File: src/rtl/bvh_traversal_ctrl_if.sv
// Signal bundle joining the BVH traversal controller to ray setup, node memory,
// the combinational slab tester and the triangle stage; master = controller side.
interface bvh_traversal_ctrl_if #(
  parameter int NODE_AW = 10
);
  typedef struct packed {
    logic signed [23:0] x;
    logic signed [23:0] y;
    logic signed [23:0] z;
  } vec3_t;

  typedef struct packed {
    logic signed [23:0] tmin;
    logic signed [23:0] tmax;
  } vec2_t;

  typedef struct packed {
    vec3_t lo;
    vec3_t hi;
  } bbox_t;

  logic               ray_valid;
  logic               ray_ready;
  vec3_t              ray_orig;
  vec3_t              inv_ray_dir;
  vec2_t              t_range;

  vec3_t              isect_orig;
  vec3_t              isect_inv_dir;
  bbox_t              isect_box;
  vec2_t              isect_range;
  logic               isect_hit;
  vec2_t              isect_range_out;

  logic               node_req;
  logic [NODE_AW-1:0] node_addr;
  logic               node_rvalid;
  bbox_t              node_box;
  logic               node_leaf;
  logic [NODE_AW-1:0] node_child;
  logic [15:0]        node_prim_base;
  logic [3:0]         node_prim_cnt;

  logic               leaf_valid;
  logic               leaf_ready;
  logic [15:0]        leaf_prim_base;
  logic [3:0]         leaf_prim_cnt;
  vec2_t              leaf_range;

  logic               done;
  logic               overflow;

  modport master (
    input  ray_valid, ray_orig, inv_ray_dir, t_range,
    output ray_ready,
    output isect_orig, isect_inv_dir, isect_box, isect_range,
    input  isect_hit, isect_range_out,
    output node_req, node_addr,
    input  node_rvalid, node_box, node_leaf, node_child, node_prim_base, node_prim_cnt,
    output leaf_valid, leaf_prim_base, leaf_prim_cnt, leaf_range,
    input  leaf_ready,
    output done, overflow
  );

  modport slave (
    output ray_valid, ray_orig, inv_ray_dir, t_range,
    input  ray_ready,
    input  isect_orig, isect_inv_dir, isect_box, isect_range,
    output isect_hit, isect_range_out,
    input  node_req, node_addr,
    output node_rvalid, node_box, node_leaf, node_child, node_prim_base, node_prim_cnt,
    input  leaf_valid, leaf_prim_base, leaf_prim_cnt, leaf_range,
    output leaf_ready,
    input  done, overflow
  );
endinterface

File: src/rtl/bvh_traversal_ctrl.sv
// Depth-first BVH walker for one ray at a time; root miss with 1-cycle memory finishes 6 cycles after accept.
// Backpressure: new rays only in IDLE; leaf outputs held stable until leaf_ready; waits indefinitely on node_rvalid.
module bvh_traversal_ctrl #(
  parameter int NODE_AW     = 10,
  parameter int STACK_DEPTH = 16
) (
  input  logic                 clk,
  input  logic                 rst_n,
  bvh_traversal_ctrl_if.master bus
);
  localparam int SIW = $clog2(STACK_DEPTH);
  localparam int SPW = SIW + 1;

  typedef struct packed {
    logic signed [23:0] x;
    logic signed [23:0] y;
    logic signed [23:0] z;
  } vec3_t;

  typedef struct packed {
    logic signed [23:0] tmin;
    logic signed [23:0] tmax;
  } vec2_t;

  typedef struct packed {
    vec3_t lo;
    vec3_t hi;
  } bbox_t;

  typedef struct packed {
    logic [NODE_AW-1:0] node;
    vec2_t              range;
  } stk_ent_t;

  typedef enum logic [2:0] {
    S_IDLE, S_FETCH, S_WAIT, S_TEST, S_DECIDE, S_EMIT, S_POP, S_DONE
  } state_t;

  state_t             state_q, state_d;
  vec3_t              orig_q, inv_q;
  bbox_t              box_q;
  vec2_t              cur_range_q, hit_range_q;
  logic [NODE_AW-1:0] cur_node_q, child_q;
  logic               leaf_q, hit_q, overflow_q;
  logic [15:0]        prim_base_q;
  logic [3:0]         prim_cnt_q;
  logic [SPW-1:0]     sp_q;
  stk_ent_t           stack_mem [STACK_DEPTH];

  logic               stack_full, stack_empty, descend, push_en;
  logic               ray_ready_c, node_req_c, leaf_valid_c, done_c;
  stk_ent_t           stack_top;

  assign stack_full  = (sp_q == SPW'(STACK_DEPTH));
  assign stack_empty = (sp_q == '0);
  assign stack_top   = stack_mem[SIW'(sp_q - 1'b1)];
  assign descend     = (state_q == S_DECIDE) && hit_q && !leaf_q;
  // A full stack drops the right child but the left descent still proceeds.
  assign push_en     = descend && !stack_full;

  always_ff @(posedge clk or negedge rst_n) begin
    if (!rst_n) state_q <= S_IDLE;
    else        state_q <= state_d;
  end

  always_comb begin
    state_d      = state_q;
    ray_ready_c  = 1'b0;
    node_req_c   = 1'b0;
    leaf_valid_c = 1'b0;
    done_c       = 1'b0;
    case (state_q)
      S_IDLE: begin
        ray_ready_c = 1'b1;
        if (bus.ray_valid) state_d = S_FETCH;
      end
      S_FETCH: begin
        node_req_c = 1'b1;
        state_d    = S_WAIT;
      end
      S_WAIT:   if (bus.node_rvalid) state_d = S_TEST;
      S_TEST:   state_d = S_DECIDE;
      S_DECIDE: begin
        if (!hit_q)      state_d = S_POP;
        else if (leaf_q) state_d = S_EMIT;
        else             state_d = S_FETCH;
      end
      S_EMIT: begin
        leaf_valid_c = 1'b1;
        if (bus.leaf_ready) state_d = S_POP;
      end
      S_POP:    state_d = stack_empty ? S_DONE : S_FETCH;
      S_DONE: begin
        done_c  = 1'b1;
        state_d = S_IDLE;
      end
      default:  state_d = S_IDLE;
    endcase
  end

  always_ff @(posedge clk or negedge rst_n) begin
    if (!rst_n) begin
      orig_q      <= '0;
      inv_q       <= '0;
      box_q       <= '0;
      cur_range_q <= '0;
      hit_range_q <= '0;
      cur_node_q  <= '0;
      child_q     <= '0;
      leaf_q      <= 1'b0;
      hit_q       <= 1'b0;
      overflow_q  <= 1'b0;
      prim_base_q <= '0;
      prim_cnt_q  <= '0;
      sp_q        <= '0;
    end else begin
      case (state_q)
        S_IDLE: if (bus.ray_valid) begin
          orig_q      <= bus.ray_orig;
          inv_q       <= bus.inv_ray_dir;
          cur_range_q <= bus.t_range;
          cur_node_q  <= '0;
          overflow_q  <= 1'b0;
        end
        S_WAIT: if (bus.node_rvalid) begin
          box_q       <= bus.node_box;
          leaf_q      <= bus.node_leaf;
          child_q     <= bus.node_child;
          prim_base_q <= bus.node_prim_base;
          prim_cnt_q  <= bus.node_prim_cnt;
        end
        S_TEST: begin
          hit_q       <= bus.isect_hit;
          hit_range_q <= bus.isect_range_out;
        end
        S_DECIDE: if (descend) begin
          cur_node_q  <= child_q;
          cur_range_q <= hit_range_q;
          if (stack_full) overflow_q <= 1'b1;
          else            sp_q       <= sp_q + 1'b1;
        end
        S_POP: if (!stack_empty) begin
          cur_node_q  <= stack_top.node;
          cur_range_q <= stack_top.range;
          sp_q        <= sp_q - 1'b1;
        end
        default: ;
      endcase
    end
  end

  // Entries past sp_q are dead, so the storage itself needs no reset.
  always_ff @(posedge clk) begin
    if (push_en) begin
      stack_mem[SIW'(sp_q)].node  <= NODE_AW'(child_q + 1'b1);
      stack_mem[SIW'(sp_q)].range <= hit_range_q;
    end
  end

  assign bus.ray_ready      = ray_ready_c;
  assign bus.node_req       = node_req_c;
  assign bus.node_addr      = cur_node_q;
  assign bus.isect_orig     = orig_q;
  assign bus.isect_inv_dir  = inv_q;
  assign bus.isect_box      = box_q;
  assign bus.isect_range    = cur_range_q;
  assign bus.leaf_valid     = leaf_valid_c;
  assign bus.leaf_prim_base = prim_base_q;
  assign bus.leaf_prim_cnt  = prim_cnt_q;
  assign bus.leaf_range     = hit_range_q;
  assign bus.done           = done_c;
  assign bus.overflow       = overflow_q;
endmodule

File: src/flat_wrapper.sv
// flat-port wrapper written by rule: the top's interface ports become plain ports
module bvh_traversal_ctrl_flat 
#(
  parameter int NODE_AW     = 10,
  parameter int STACK_DEPTH = 16
)
  (clk, rst_n, bus_ray_valid, bus_ray_orig, bus_inv_ray_dir, bus_t_range, bus_ray_ready, bus_isect_orig, bus_isect_inv_dir, bus_isect_box, bus_isect_range, bus_isect_hit, bus_isect_range_out, bus_node_req, bus_node_addr, bus_node_rvalid, bus_node_box, bus_node_leaf, bus_node_child, bus_node_prim_base, bus_node_prim_cnt, bus_leaf_valid, bus_leaf_prim_base, bus_leaf_prim_cnt, bus_leaf_range, bus_leaf_ready, bus_done, bus_overflow);
  bvh_traversal_ctrl_if #(.NODE_AW(NODE_AW)) bus_i ();
  input  logic clk;
  input  logic rst_n;
  input wire logic [$bits(bus_i.ray_valid)-1:0] bus_ray_valid;
  input wire logic [$bits(bus_i.ray_orig)-1:0] bus_ray_orig;
  input wire logic [$bits(bus_i.inv_ray_dir)-1:0] bus_inv_ray_dir;
  input wire logic [$bits(bus_i.t_range)-1:0] bus_t_range;
  output wire logic [$bits(bus_i.ray_ready)-1:0] bus_ray_ready;
  output wire logic [$bits(bus_i.isect_orig)-1:0] bus_isect_orig;
  output wire logic [$bits(bus_i.isect_inv_dir)-1:0] bus_isect_inv_dir;
  output wire logic [$bits(bus_i.isect_box)-1:0] bus_isect_box;
  output wire logic [$bits(bus_i.isect_range)-1:0] bus_isect_range;
  input wire logic [$bits(bus_i.isect_hit)-1:0] bus_isect_hit;
  input wire logic [$bits(bus_i.isect_range_out)-1:0] bus_isect_range_out;
  output wire logic [$bits(bus_i.node_req)-1:0] bus_node_req;
  output wire logic [$bits(bus_i.node_addr)-1:0] bus_node_addr;
  input wire logic [$bits(bus_i.node_rvalid)-1:0] bus_node_rvalid;
  input wire logic [$bits(bus_i.node_box)-1:0] bus_node_box;
  input wire logic [$bits(bus_i.node_leaf)-1:0] bus_node_leaf;
  input wire logic [$bits(bus_i.node_child)-1:0] bus_node_child;
  input wire logic [$bits(bus_i.node_prim_base)-1:0] bus_node_prim_base;
  input wire logic [$bits(bus_i.node_prim_cnt)-1:0] bus_node_prim_cnt;
  output wire logic [$bits(bus_i.leaf_valid)-1:0] bus_leaf_valid;
  output wire logic [$bits(bus_i.leaf_prim_base)-1:0] bus_leaf_prim_base;
  output wire logic [$bits(bus_i.leaf_prim_cnt)-1:0] bus_leaf_prim_cnt;
  output wire logic [$bits(bus_i.leaf_range)-1:0] bus_leaf_range;
  input wire logic [$bits(bus_i.leaf_ready)-1:0] bus_leaf_ready;
  output wire logic [$bits(bus_i.done)-1:0] bus_done;
  output wire logic [$bits(bus_i.overflow)-1:0] bus_overflow;
  assign bus_i.ray_valid = bus_ray_valid;
  assign bus_i.ray_orig = bus_ray_orig;
  assign bus_i.inv_ray_dir = bus_inv_ray_dir;
  assign bus_i.t_range = bus_t_range;
  assign bus_ray_ready = bus_i.ray_ready;
  assign bus_isect_orig = bus_i.isect_orig;
  assign bus_isect_inv_dir = bus_i.isect_inv_dir;
  assign bus_isect_box = bus_i.isect_box;
  assign bus_isect_range = bus_i.isect_range;
  assign bus_i.isect_hit = bus_isect_hit;
  assign bus_i.isect_range_out = bus_isect_range_out;
  assign bus_node_req = bus_i.node_req;
  assign bus_node_addr = bus_i.node_addr;
  assign bus_i.node_rvalid = bus_node_rvalid;
  assign bus_i.node_box = bus_node_box;
  assign bus_i.node_leaf = bus_node_leaf;
  assign bus_i.node_child = bus_node_child;
  assign bus_i.node_prim_base = bus_node_prim_base;
  assign bus_i.node_prim_cnt = bus_node_prim_cnt;
  assign bus_leaf_valid = bus_i.leaf_valid;
  assign bus_leaf_prim_base = bus_i.leaf_prim_base;
  assign bus_leaf_prim_cnt = bus_i.leaf_prim_cnt;
  assign bus_leaf_range = bus_i.leaf_range;
  assign bus_i.leaf_ready = bus_leaf_ready;
  assign bus_done = bus_i.done;
  assign bus_overflow = bus_i.overflow;
  bvh_traversal_ctrl #(.NODE_AW(NODE_AW), .STACK_DEPTH(STACK_DEPTH)) u_core (.clk(clk), .rst_n(rst_n), .bus(bus_i));
endmodule
File: config.mk
export PLATFORM = asap7
export DESIGN_NAME = bvh_traversal_ctrl_flat
export DESIGN_NICKNAME = d
export VERILOG_FILES = /design/src/rtl/bvh_traversal_ctrl_if.sv /design/src/rtl/bvh_traversal_ctrl.sv /design/src/flat_wrapper.sv
export SDC_FILE = /design/constraint.sdc
export NUM_CORES = 1
export LEC_CHECK = 0
export BUFFER_PORTS_ARGS = -buffer_cell BUFx2_ASAP7_75t_R
export CORE_MARGIN = 1
export CORE_UTILIZATION = 53
export CORNER = TC
export DETAILED_ROUTE_END_ITERATION = 8
export PLACE_DENSITY_LB_ADDON = 0.3
export RECOVER_POWER = 50
export SYNTH_ARGS = -nofsm -noshare
export SYNTH_HDL_FRONTEND = slang
export SYNTH_SLANG_ARGS = --single-unit
File: constraint.sdc
# times in ps, capacitances in fF
create_clock -name clk -period 309 [get_ports clk]
set_input_delay 30.9 -clock clk [delete_from_list [all_inputs] [get_ports clk]]
set_output_delay 30.9 -clock clk [all_outputs]
set_load 5 [all_outputs]
# Word level (Yosys, flattened, before mapping)
# Memories as Yosys holds them, arrays and structs flattened.
# Cells that the tools add are included.
[totals]
out_inout_bits = 419
elab_cells = 89
regBits = 435
ramBits = 928
inputBits = 421
n_memories = 1
[mem_list]
columns = ["name", "words", "word_bits", "read_ports", "rd_ports_with_merged_regs", "wr", "line", "text"]
rows = [
  ["u_core.stack_mem", 16, 58, 1, 0, 1, "bvh_traversal_ctrl.sv:48", "stk_ent_t stack_mem [STACK_DEPTH];"],
]
[classes]
n_reduce_logical = 16
eq_ne = 15
muxes = 29
addsub = 3
[op_table]
columns = ["operator", "n"]
rows = [
  ["48-bit two-way mux", 3],
  ["48-bit one-hot mux with 3 select lines", 1],
  ["10-bit two-way mux", 3],
  ["10-bit one-hot mux with 3 select lines", 1],
  ["3-bit one-hot mux with 8 select lines", 1],
  ["3-bit two-way mux", 6],
  ["5-bit two-way mux", 3],
  ["3-bit equality test, second input constant", 4],
  ["4-bit AND reduction", 3],
  ["10-bit by 1-bit adder with 10-bit output, second input constant", 1],
  ["2-bit inequality test, second input constant", 5],
  ["5-bit one-hot mux with 2 select lines", 1],
  ["1-bit two-way mux", 9],
  ["3-bit by 2-bit equality test with 1-bit output, second input constant", 2],
  ["5-bit by 1-bit adder with 5-bit output, second input constant", 1],
  ["5-bit equality test, second input constant", 1],
  ["5-bit zero test", 1],
  ["5-bit by 1-bit subtractor with 5-bit output, second input constant", 1],
  ["2-bit by 1-bit inequality test with 1-bit output, second input constant", 2],
  ["2-bit AND reduction", 2],
  ["2-bit nonzero test", 2],
  ["3-bit by 1-bit equality test with 1-bit output, second input constant", 1],
  ["1-bit logical AND", 3],
  ["3-bit zero test", 1],
  ["other kinds (4)", 5],
]

# Longest topological paths before layout
# Gate-level depths: netlist of the first run.
[logic_depth]
word_depth = 6
depth_mapped = 10
depth_no_buf = 6

# Least setup slack after synthesis of the first run
# No wires, ideal clock.
[synth_timing]
path_kind = "register to register"
from = "reg u_core.state_q[1]"
to = "reg u_core.cur_range_q (netlist bit u_core.bus.isect_range[0])"
period_less_slack_ps = 326.6
path_stages_with_launch = 10
setup_slack_ps = -17.6
setup_time_ps = 19.0
required_time_ps = 290.0
n_path_buf = 3
t_arrival_ps = 307.6
path_cell_list = "DFFASRHQNx1 -> INVx2 -> AND3x1 -> BUFx3 -> AND4x1 -> OR3x2 -> BUFx3 -> BUFx3 -> OR3x1 -> OA21x2"
[synth_between]
elab_chain_len = 5
elab_cells_between_ends = 11
classes_between = "eq/ne (5); mux (1); reduce/logical (5)"
[synth_lines]
columns = ["item", "line", "text"]
rows = [
  ["start, declared", "bvh_traversal_ctrl.sv:39", "state_t state_q, state_d;"],
  ["start signal, assigned", "bvh_traversal_ctrl.sv:63", "else state_q <= state_d;"],
  ["3-bit equality test", "bvh_traversal_ctrl.sv:57, bvh_traversal_ctrl.sv:117", ""],
  ["1-bit logical AND (2 in a row)", "bvh_traversal_ctrl.sv:57", "assign descend = (state_q == S_DECIDE) && hit_q && !leaf_q;"],
  ["2-bit by 1-bit inequality test with 1-bit output (no line)", "--", ""],
  ["4-bit AND reduction (no line)", "--", ""],
  ["end signal, assigned", "bvh_traversal_ctrl.sv:121", "cur_range_q <= bus.t_range;"],
  ["end signal, assigned", "bvh_traversal_ctrl.sv:138", "cur_range_q <= hit_range_q;"],
  ["end signal, assigned", "bvh_traversal_ctrl.sv:144", "cur_range_q <= stack_top.range;"],
  ["end, declared", "bvh_traversal_ctrl.sv:42", "vec2_t cur_range_q, hit_range_q;"],
]
# Several ways; a longest one is shown, not always the timed one.
# A chain may end at the register's enable or synchronous reset.

# Final worst setup path of the first run
[layout_timing]
from = "reg u_core.sp_q[1]"
to = "reg u_core.cur_range_q (netlist bit u_core.bus.isect_range[23])"
[layout_between]
elab_chain_len = 4
elab_cells_between_ends = 7
classes_between = "add/sub (1); eq/ne (1); mux (2); reduce/logical (2); memory (1)"
[layout_lines]
columns = ["item", "line", "text"]
rows = [
  ["start, declared", "bvh_traversal_ctrl.sv:47", "logic [SPW-1:0] sp_q;"],
  ["start signal, assigned", "bvh_traversal_ctrl.sv:140", "else sp_q <= sp_q + 1'b1;"],
  ["start signal, assigned", "bvh_traversal_ctrl.sv:145", "sp_q <= sp_q - 1'b1;"],
  ["5-bit by 1-bit subtractor with 5-bit output", "bvh_traversal_ctrl.sv:56", "assign stack_top = stack_mem[SIW'(sp_q - 1'b1)];"],
  ["memory 16 x 58 bit", "--", ""],
  ["48-bit two-way mux", "bvh_traversal_ctrl.sv:142", "S_POP: if (!stack_empty) begin"],
  ["48-bit one-hot mux with 3 select lines", "bvh_traversal_ctrl.sv:117", "case (state_q)"],
]
# Several ways; a longest one is shown, not always the timed one. The select of a mux whose other input is x is not followed.

==> flow_summary.html, run 1 <==
<table>
<tr><th>Metric</th><th>Value</th></tr>
<tr><th colspan="2">Timing</th></tr>
<tr><td>Slew at the pin with the worst max-slew slack</td><td>about 580 ps</td></tr>
<tr><td>RSZ-0062 raised after global routing</td><td>true</td></tr>
<tr><td>Max Transition Viols Final</td><td>roughly 130</td></tr>
<tr><td>TNS Setup</td><td>-29,705 ps</td></tr>
<tr><td>Relative slew slack</td><td>-81.7%</td></tr>
<tr><td>Number of setup violations in the final report</td><td>~1,200</td></tr>
<tr><td>Final worst path period share</td><td>126%</td></tr>
<tr><td>Largest clock skew in the final design</td><td>15.1 ps</td></tr>
<tr><td>Final WS setup</td><td>-80.5 ps</td></tr>
<tr><td>Final period demand of the worst path</td><td>389 ps</td></tr>
<tr><td>Peak clock frequency supported by timing</td><td>2570 MHz</td></tr>
<tr><td>Final Hold Violating Endpoints</td><td>0</td></tr>
<tr><th colspan="2">Layout</th></tr>
<tr><td>Synth-to-layout area growth</td><td>28.5%</td></tr>
<tr><td>Filler Cell Count</td><td>roughly 7,000</td></tr>
<tr><td>Post-layout net count</td><td>10,261</td></tr>
<tr><td># diodes</td><td>0</td></tr>
<tr><td>Share of layout cells above drive strength 1</td><td>between 40% and 50%</td></tr>
<tr><td>Post-layout util</td><td>between 60% and 70%</td></tr>
<tr><th colspan="2">Detailed routing</th></tr>
<tr><td>Initial DRT Pass Iterations</td><td>6</td></tr>
<tr><td>Routed WL per cell</td><td>approximately 2.8 µm</td></tr>
<tr><td>Drt first-iter violations</td><td>about 2,100</td></tr>
<tr><td>Via density per instance</td><td>between 7 and 8</td></tr>
<tr><td>Antenna-violating nets left</td><td>0</td></tr>
<tr><td>Remaining design rule violation count</td><td>0</td></tr>
<tr><td>Total via count in the routed design</td><td>a little over 80,000</td></tr>
<tr><td>Wire length reported by the detailed router</td><td>29,200 µm</td></tr>
<tr><th colspan="2">Clocking</th></tr>
<tr><td>Number of H-tree levels</td><td>3</td></tr>
<tr><td>Clock root buffer master</td><td>BUFx8_ASAP7_75t_R</td></tr>
<tr><td>Worst-skew pair later-pin latency</td><td>around 120 ps</td></tr>
<tr><td>Clock Pin Slew Worst Setup and Hold Paths</td><td>just under 20 ps</td></tr>
<tr><td>Sinks on Clock Net</td><td>between 1,000 and 1,500</td></tr>
<tr><td>TritonCTS clock tree</td><td>done</td></tr>
<tr><td>Max Buffers Root-to-Sink</td><td>3</td></tr>
<tr><td>CTS buffer count</td><td>75</td></tr>
<tr><th colspan="2">Placement</th></tr>
<tr><td>Total half-perimeter wirelength after legalization and detailed placement</td><td>roughly 17,000 µm</td></tr>
<tr><td>Weighted congestion at the end of routability-driven global placement</td><td>between 0.5 and 0.6</td></tr>
<tr><td>IO buf count</td><td>between 800 and 900</td></tr>
<tr><td>Pre-CTS setup slack</td><td>-48.7 ps</td></tr>
<tr><th colspan="2">Synth</th></tr>
<tr><td>Syn_area_per_cell</td><td>0.132 µm²</td></tr>
<tr><td>Ys Warns</td><td>1</td></tr>
<tr><td>#FFs+latches synth</td><td>between 1,000 and 1,500</td></tr>
<tr><td>Synthesized cell area</td><td>about 920 µm²</td></tr>
<tr><td>Number of standard cells after synthesis</td><td>between 6,000 and 7,000</td></tr>
<tr><td>Yosys cell types</td><td>42</td></tr>
<tr><td>Share of async-settable or async-resettable flops after synthesis</td><td>between 30% and 40%</td></tr>
<tr><td>Share of synthesized area occupied by flip-flops and latches</td><td>47.5%</td></tr>
<tr><td>Top_reg_cell synth</td><td>DFFHQNx1_ASAP7_75t_R</td></tr>
<tr><th colspan="2">Min path</th></tr>
<tr><td>Capture endpoint of the worst hold path</td><td>u_core.bus.isect_box[139]$_DFFE_PN0P_</td></tr>
<tr><td>Launch point of the worst hold path</td><td>bus_node_box[139]</td></tr>
<tr><td>Tightest Hold Check Type</td><td>in2reg</td></tr>
<tr><td>Worst hold path stage count</td><td>6</td></tr>
<tr><th colspan="2">Run</th></tr>
<tr><td>Max capacitance violation total</td><td>1</td></tr>
<tr><th colspan="2">Floorplanning</th></tr>
<tr><td># IOs</td><td>840</td></tr>
<tr><td>Starting Density</td><td>53.4%</td></tr>
<tr><td>Floorplan die area</td><td>1900 µm²</td></tr>
<tr><td>Standard-cell row count</td><td>between 150 and 200</td></tr>
<tr><td>Horizontal die dimension</td><td>around 44 µm</td></tr>
<tr><td>Core box area</td><td>1720 µm²</td></tr>
<tr><td>Vert. Die Dim</td><td>approximately 44 µm</td></tr>
<tr><th colspan="2">Status</th></tr>
<tr><td>Failing checks</td><td>capacitance limit, slew limit, setup timing</td></tr>
<tr><td>Result of the run</td><td>finished, violations left</td></tr>
<tr><th colspan="2">Setup path</th></tr>
<tr><td>R2r startpoint</td><td>u_core.sp_q[1]$_DFFE_PN0P_</td></tr>
<tr><td>Worst setup SP type</td><td>register</td></tr>
<tr><td>Arrival time of data at the critical path endpoint</td><td>between 400 and 500 ps</td></tr>
<tr><td>Cell Chain, Critical Path</td><td>BUFx6f &gt; AND2x4 &gt; XNOR2x1 &gt; BUFx10 &gt; OR3x1 &gt; AO33x2 &gt; OR3x1 &gt; OA21x2</td></tr>
<tr><td>Startpoint-to-endpoint class of the critical path</td><td>reg2reg</td></tr>
<tr><td>R2R setup slack</td><td>-80 ps</td></tr>
<tr><td>Depth of the worst register-to-register path</td><td>8</td></tr>
<tr><td>Max Fanout on Critical Path</td><td>39</td></tr>
<tr><td>Setup crit end kind</td><td>register</td></tr>
<tr><td>Most Frequent Cell on Critical Path</td><td>OR3x1_ASAP7_75t_R</td></tr>
<tr><td>Delay of the slowest critical-path stage</td><td>~73 ps</td></tr>
<tr><td>Highest-delay cell along the critical path</td><td>DFFASRHQNx1_ASAP7_75t_R</td></tr>
<tr><td>Critical path required time</td><td>approximately 400 ps</td></tr>
<tr><td>FF-to-FF End</td><td>u_core.bus.isect_range[23]$_DFFE_PN0P_</td></tr>
<tr><th colspan="2">Power and ir drop</th></tr>
<tr><td>Clock group share of total power</td><td>14.6%</td></tr>
<tr><td>Switching pwr</td><td>between 10 and 15 mW</td></tr>
<tr><td>Cell-internal power</td><td>16.4 mW</td></tr>
<tr><td>PwrDens</td><td>between 20,000 and 25,000 nW/µm²</td></tr>
<tr><td>Leakage component of the power</td><td>between 1000 and 1500 nW</td></tr>
<tr><td>Switching share of power</td><td>between 30% and 40%</td></tr>
<tr><td>Maximum VDD drop</td><td>9610 µV</td></tr>
<tr><td>Part of the total power dissipated in combinational logic</td><td>51.3%</td></tr>
<tr><td>Register share of total power</td><td>between 30% and 40%</td></tr>
<tr><th colspan="2">GRT</th></tr>
<tr><td>Via count of the first global-routing pass</td><td>between 70,000 and 80,000</td></tr>
<tr><td>Total routing resource utilization after global routing</td><td>17.7%</td></tr>
<tr><td>Maximum number of pins on one net before global-route repair</td><td>~110</td></tr>
<tr><td>First-pass GRT wire length</td><td>42,400 µm</td></tr>
<tr><td>Global route total overflow</td><td>0</td></tr>
</table>
==> through the flow <==
step / power (mW) / area (µm²) / instances / hold slack (ps)
floorplan: 19.2 / 936 / 7399 / 9.74
global placement: 21.8 / 1020 / 8489 / 38.5
detailed placement: 21.9 / 1020 / 8489 / 37.7
CTS: 26.3 / 1170 / 10269 / 0.00118
global route: 27.4 / 1180 / 10285 / 0.266
finish: 26.8 / 1180 / 10285 / 8.24
==> area by class of cell <==
class                   count  area [µm²]  area share [%]
flip-flops and latches   1363         436            37.0
clock buffers             115        29.0            2.46
inverters                 829        36.5            3.10
multi-input cells        4175         399            33.9
repair buffers           2961         244            20.7
tie cells                 435        19.0            1.62
well taps                 383        11.2           0.948
clock inverters            24        3.73           0.317
==> cell usage in the layout (no fill, tap or decap), types with 48 or more instances in the layout <==
cell	count
BUFx2_ASAP7_75t_R	2475
AO21x1_ASAP7_75t_R	945
DFFHQNx1_ASAP7_75t_R	928
OA21x2_ASAP7_75t_R	872
NAND2x1_ASAP7_75t_R	849
INVx1_ASAP7_75t_R	825
DFFASRHQNx1_ASAP7_75t_R	435
TIEHIx1_ASAP7_75t_R	435
OA211x2_ASAP7_75t_R	393
NOR2x1_ASAP7_75t_R	298
AND2x2_ASAP7_75t_R	267
OR3x1_ASAP7_75t_R	242
BUFx3_ASAP7_75t_R	236
BUFx6f_ASAP7_75t_R	210
AND3x1_ASAP7_75t_R	127
BUFx16f_ASAP7_75t_R	71
AO33x2_ASAP7_75t_R	48
==> logic make-up after synthesis <==
group                  after synthesis  share of synthesized area (%)
flip-flops                        1363                           47.5
other                                1                        0.00477
AO/OA/AOI/OAI                     2300                           25.2
XOR/XNOR                            17                          0.301
AND/OR/NAND/NOR                   1857                           17.9
buffers and inverters             1427                           9.11
==> power by group through the flow <==
| stage | Combinational [mW] | Clock, mW | Sequential (mW) |
|---|---|---|---|
| 6_report | 13.8 | 3.92 | 9.13 |
| 5_1_grt | 14.1 | 4.04 | 9.19 |
| 4_1_cts | 13.3 | 3.90 | 9.05 |
| 3_5_place_dp | 12.7 | 0 | 9.21 |
| 3_3_place_gp | 12.6 | 0 | 9.19 |
| 2_1_floorplan | 10.1 | 0 | 9.10 |
==> layer usage <==
metal	vias to the layer above	GRT usage [%]	routed length [µm]
M7	-	0	0
M6	0	0	11
M5	16	3.56	943
M4	840	6.29	5020
M3	8418	36.6	14200
M2	43086	39.8	9000
M1	28217	-	-
==> critical path: cells and delay by family (launching register included) <==
kind	cells	cell delay (ps)
xor+xnor	1	30
buf+inv	2	63
simple gates	3	107
compound gates	2	62
flops	1	72
==> synthesized netlist by cell type, types with 3 or more instances <==
cell	n	area, µm²
AND2x2_ASAP7_75t_R	270	23.6
OA22x2_ASAP7_75t_R	8	1.17
AO21x1_ASAP7_75t_R	946	82.8
OAI21x1_ASAP7_75t_R	3	0.350
DFFASRHQNx1_ASAP7_75t_R	435	165
BUFx2_ASAP7_75t_R	444	32.4
NAND2x2_ASAP7_75t_R	6	0.875
OR2x2_ASAP7_75t_R	11	0.962
AND4x1_ASAP7_75t_R	6	0.612
BUFx6f_ASAP7_75t_R	14	2.04
AO33x2_ASAP7_75t_R	48	7.00
BUFx3_ASAP7_75t_R	136	11.9
AND2x4_ASAP7_75t_R	4	0.583
OR5x1_ASAP7_75t_R	24	2.80
XNOR2x2_ASAP7_75t_R	13	2.08
OA21x2_ASAP7_75t_R	872	89.0
NAND2x1_ASAP7_75t_R	854	74.7
OR4x1_ASAP7_75t_R	3	0.306
DFFHQNx1_ASAP7_75t_R	928	271
OA211x2_ASAP7_75t_R	393	45.8
AO221x1_ASAP7_75t_R	27	3.94
AND3x1_ASAP7_75t_R	132	11.5
INVx1_ASAP7_75t_R	824	36.0
NOR2x1_ASAP7_75t_R	298	26.1
OR3x1_ASAP7_75t_R	242	21.2
==> state kept, by name (all words and copies together), names as in the netlist, 5 cells and up <==
signal                     flops
u_core.child_q                10
u_core.sp_q                    5
u_core.bus.leaf_range         48
u_core.bus.isect_orig         72
u_core.stack_mem             928
u_core.bus.isect_box         144
u_core.bus.isect_inv_dir      72
u_core.bus.leaf_prim_base     16
u_core.bus.isect_range        48
u_core.bus.node_addr          10
==> worst max-delay path by stage <==
stage	from	endpoint	depth (start not counted)
2_1_floorplan	u_core.state_q[1]$_DFFE_PN0P_	u_core.bus.isect_range[0]$_DFFE_PN0P_	9
3_3_place_gp	u_core.sp_q[1]$_DFFE_PN0P_	u_core.bus.node_addr[5]$_DFFE_PN0P_	9
3_5_place_dp	u_core.sp_q[1]$_DFFE_PN0P_	u_core.bus.node_addr[5]$_DFFE_PN0P_	9
4_1_cts	u_core.sp_q[1]$_DFFE_PN0P_	u_core.bus.isect_range[32]$_DFFE_PN0P_	8
5_1_grt	u_core.sp_q[1]$_DFFE_PN0P_	u_core.bus.isect_range[23]$_DFFE_PN0P_	8
6_report	u_core.sp_q[1]$_DFFE_PN0P_	u_core.bus.isect_range[23]$_DFFE_PN0P_	8
==> timing repair <==
| action | CTS | global route |
|---|---|---|
| gates resized for setup | 90 | 22 |
| endpoints found under the setup margin | 1107 | 1304 |
| setup buffers | 23 | 10 |
| hold endpoints to repair | 500 | 1 |
| pin swaps | 22 | 49 |
| hold buffers | 1615 | 1 |
| cloned | 4 | 5 |
(Power assumes the default switching activity.)
==> run 2, diff against run 1 <==
- SETUP_SLACK_MARGIN: not set -> 50.0
==> run 2 against run 1 <==
Effect of this change:
- hold slack lost 2.0 ps
- critical endpoint is now u_core.bus.isect_range[30]$_DFFE_PN0P_
- sequential share of layout area shrank 0.16 points
- clock skew grew 0.53 ps
- routed wire length grew 2.6%
- the run ends with setup timing unresolved
- largest power group unchanged
- critical path depth shrank 1
- largest cell class unchanged
- cell count shrank 0.99%
==> flow_summary.html, run 2 (synthesis gave the netlist of run 1 again) <==
<table>
<tr><th>Metric</th><th>Value</th></tr>
<tr><th colspan="2">Setup path</th></tr>
<tr><td>FF-to-FF End</td><td>u_core.bus.isect_range[30]$_DFFE_PN0P_</td></tr>
<tr><td>Worst setup SP type</td><td>register</td></tr>
<tr><td>R2R setup slack</td><td>-74 ps</td></tr>
<tr><td>Critical Path End</td><td>u_core.bus.isect_range[30]$_DFFE_PN0P_</td></tr>
<tr><td>Critical path required time</td><td>about 400 ps</td></tr>
<tr><td>R2r startpoint</td><td>u_core.sp_q[0]$_DFFE_PN0P_</td></tr>
<tr><td>Delay of the slowest critical-path stage</td><td>slightly below 80 ps</td></tr>
<tr><td>Cell Chain, Critical Path</td><td>BUFx3 &gt; BUFx8 &gt; OA211x2 &gt; OR3x1 &gt; AO33x2 &gt; OR3x1 &gt; OA21x2</td></tr>
<tr><td>Max Fanout on Critical Path</td><td>70</td></tr>
<tr><td>Depth of the worst register-to-register path</td><td>7</td></tr>
<tr><td>Setup crit end kind</td><td>register</td></tr>
<tr><td>Critical path startpoint</td><td>u_core.sp_q[0]$_DFFE_PN0P_</td></tr>
<tr><td>Highest-delay cell along the critical path</td><td>OA211x2_ASAP7_75t_R</td></tr>
<tr><td>Startpoint-to-endpoint class of the critical path</td><td>reg2reg</td></tr>
<tr><td>Most Frequent Cell on Critical Path</td><td>OR3x1_ASAP7_75t_R</td></tr>
<tr><td>Arrival time of data at the critical path endpoint</td><td>476 ps</td></tr>
<tr><th colspan="2">Detailed routing</th></tr>
<tr><td>Total via count in the routed design</td><td>80,618</td></tr>
<tr><td>Wire length reported by the detailed router</td><td>29,900 µm</td></tr>
<tr><td>Initial DRT Pass Iterations</td><td>7</td></tr>
<tr><td>Remaining design rule violation count</td><td>0</td></tr>
<tr><td>Drt first-iter violations</td><td>roughly 2,200</td></tr>
<tr><td>Routed WL per cell</td><td>between 2 and 3 µm</td></tr>
<tr><td>Antenna-violating nets left</td><td>0</td></tr>
<tr><td>Via density per instance</td><td>7.92</td></tr>
<tr><th colspan="2">Min path</th></tr>
<tr><td>Tightest Hold Check Type</td><td>in2reg</td></tr>
<tr><th colspan="2">Run</th></tr>
<tr><td>Max capacitance violation total</td><td>0</td></tr>
<tr><th colspan="2">Layout</th></tr>
<tr><td>Largest register FFs</td><td>about 930</td></tr>
<tr><td>Number of non-filler instances in the completed layout</td><td>10,183</td></tr>
<tr><td>Share of layout cells above drive strength 1</td><td>between 40% and 50%</td></tr>
<tr><td>Post-layout net count</td><td>approximately 10,000</td></tr>
<tr><td>Synth-to-layout area growth</td><td>29.1%</td></tr>
<tr><td># diodes</td><td>0</td></tr>
<tr><td>Top register by number of flip-flops</td><td>u_core.stack_mem</td></tr>
<tr><td>Most used cells in the layout excluding fill and tap cells</td><td>BUFx2_ASAP7_75t_R, AO21x1_ASAP7_75t_R, DFFHQNx1_ASAP7_75t_R</td></tr>
<tr><td>Most common library cell in the layout ignoring fill and taps</td><td>BUFx2_ASAP7_75t_R</td></tr>
<tr><td>Filler Cell Count</td><td>7,246</td></tr>
<tr><th colspan="2">GRT</th></tr>
<tr><td>Total routing resource utilization after global routing</td><td>17.6%</td></tr>
<tr><td>Maximum number of pins on one net before global-route repair</td><td>slightly above 70</td></tr>
<tr><td>First-pass GRT wire length</td><td>between 40,000 and 50,000 µm</td></tr>
<tr><td>Global route total overflow</td><td>0</td></tr>
<tr><td>Via count of the first global-routing pass</td><td>around 71,000</td></tr>
<tr><th colspan="2">Placement</th></tr>
<tr><td>Placed cell count</td><td>between 8,000 and 9,000</td></tr>
<tr><td>Total half-perimeter wirelength after legalization and detailed placement</td><td>17,100 µm</td></tr>
<tr><td>IO buf count</td><td>839</td></tr>
<tr><td>Pre-CTS setup slack</td><td>-37.7 ps</td></tr>
<tr><td>Weighted congestion at the end of routability-driven global placement</td><td>~0.6</td></tr>
<tr><th colspan="2">Status</th></tr>
<tr><td>Failing checks</td><td>setup timing</td></tr>
<tr><td>Result of the run</td><td>finished, violations left</td></tr>
<tr><th colspan="2">Power and ir drop</th></tr>
<tr><td>Leakage component of the power</td><td>between 1000 and 1500 nW</td></tr>
<tr><td>Maximum VDD drop</td><td>approximately 10,000 µV</td></tr>
<tr><td>Post-layout total power</td><td>~28 mW</td></tr>
<tr><td>PwrDens</td><td>23,300 nW/µm²</td></tr>
<tr><th colspan="2">Floorplanning</th></tr>
<tr><td>Vert. Die Dim</td><td>43.6 µm</td></tr>
<tr><td># IOs</td><td>840</td></tr>
<tr><td>Core box area</td><td>about 1700 µm²</td></tr>
<tr><td>Standard-cell row count</td><td>between 150 and 200</td></tr>
<tr><td>Floorplan die area</td><td>1900 µm²</td></tr>
<tr><td>Starting Density</td><td>53.4%</td></tr>
<tr><td>Horizontal die dimension</td><td>~44 µm</td></tr>
<tr><th colspan="2">Timing</th></tr>
<tr><td>Max Transition Viols Final</td><td>0</td></tr>
<tr><td>Relative slew slack</td><td>~8.5%</td></tr>
<tr><td>Final WS setup</td><td>-73.5 ps</td></tr>
<tr><td>Largest clock skew in the final design</td><td>15.6 ps</td></tr>
<tr><td>Final period demand of the worst path</td><td>383 ps</td></tr>
<tr><td>RSZ-0062 raised after global routing</td><td>true</td></tr>
<tr><td>Slew at the pin with the worst max-slew slack</td><td>between 200 and 300 ps</td></tr>
<tr><td>Final worst path period share</td><td>124%</td></tr>
<tr><td>Number of setup violations in the final report</td><td>between 1,000 and 1,500</td></tr>
<tr><td>Final Hold Violating Endpoints</td><td>0</td></tr>
<tr><td>Peak clock frequency supported by timing</td><td>2610 MHz</td></tr>
<tr><th colspan="2">Clocking</th></tr>
<tr><td>TritonCTS clock tree</td><td>done</td></tr>
<tr><td>Clock Pin Slew Worst Setup and Hold Paths</td><td>20 ps</td></tr>
<tr><td>Worst-skew pair later-pin latency</td><td>~110 ps</td></tr>
<tr><td>Max Buffers Root-to-Sink</td><td>3</td></tr>
<tr><td>Sinks on Clock Net</td><td>approximately 1,400</td></tr>
<tr><td>CTS buffer count</td><td>74</td></tr>
<tr><td>Clock root buffer master</td><td>BUFx8_ASAP7_75t_R</td></tr>
<tr><td>Number of H-tree levels</td><td>3</td></tr>
</table>
==> run 2: cell types whose count changed in the layout (fill, tap and decap cells not counted), sizes merged <==
cell,change
AND3,+1
BUF,-98
AND2,+1
NAND2,-1
INV,-4
CKINVDC,-1
==> run 2: worst min path at each step <==
stage	start	to	slack, ps	cells past startpoint
detailed placement	rst_n	u_core.bus.leaf_range[16]$_DFFE_PN0P_	43	1
CTS	bus_isect_range_out[7]	u_core.bus.leaf_range[7]$_DFFE_PN0P_	0.05	6
finish	bus_node_box[81]	u_core.bus.isect_box[81]$_DFFE_PN0P_	6	6
floorplan	rst_n	u_core.bus.isect_box[0]$_DFFE_PN0P_	10	0
global route	bus_ray_orig[15]	u_core.bus.isect_orig[15]$_DFFE_PN0P_	0.3	6
global placement	rst_n	u_core.bus.leaf_range[21]$_DFFE_PN0P_	44	1
==> run 2: cell type report <==
cell class / count / area (µm²) / area share, %
tie: 435 / 19.0 / 1.61
timing repair buffer: 2860 / 247 / 20.9
clock inverter: 19 / 2.93 / 0.248
multi-input combinational: 4176 / 400 / 33.9
clock buffer: 118 / 30.0 / 2.54
sequential: 1363 / 436 / 36.8
tap: 383 / 11.2 / 0.944
inverter: 829 / 36.6 / 3.09
==> run 2: metal layers <==
| layer | wire (µm) | global-route usage, % | up-vias |
|---|---|---|---|
| M7 | 9 | 0.0523 | - |
| M6 | 32 | 0.129 | 2 |
| M5 | 1320 | 4.63 | 20 |
| M4 | 5230 | 6.26 | 1074 |
| M3 | 14500 | 36.6 | 8533 |
| M2 | 8810 | 38.4 | 42973 |
| M1 | - | - | 28016 |
==> run 2: timing repair <==
action | 4_1_cts | 5_1_grt
pin swaps | 12 | 45
resized for setup | 118 | 164
gates cloned | 7 | 47
setup endpoints to repair | 1435 | 1679
setup buffers | 16 | 64
hold buffers | 1409 | 4
hold endpoints to repair | 509 | 4
==> run 2: critical path, delay by kind of cell (launching register included) <==
| family | cells | cell delay, ps |
|---|---|---|
| AO/OA/AOI/OAI | 3 | 137 |
| buffers and inverters | 2 | 64 |
| AND/OR/NAND/NOR | 2 | 60 |
| flip-flops | 1 | 68 |
==> run 2: stage by stage <==
stage / instance area (µm²) / TNS, ps / hold WS [ps] / util (%)
finish: 1180 / -27861 / 6.20 / 69.0
global route: 1180 / -32898 / 0.259 / 69.0
CTS: 1160 / -14855 / 0.0497 / 67.8
detailed placement: 1020 / -13791 / 43.2 / 59.4
global placement: 1020 / -11851 / 43.7 / 59.4
floorplan: 942 / -232 / 9.74 / -
==> run 2: where the power goes <==
part	internal, mW	total [mW]	leakage (nW)	switching (mW)
registers	8.10	9.14	275	1.04
logic	6.72	14.4	818	7.71
clock network	2.07	3.97	48.8	1.91
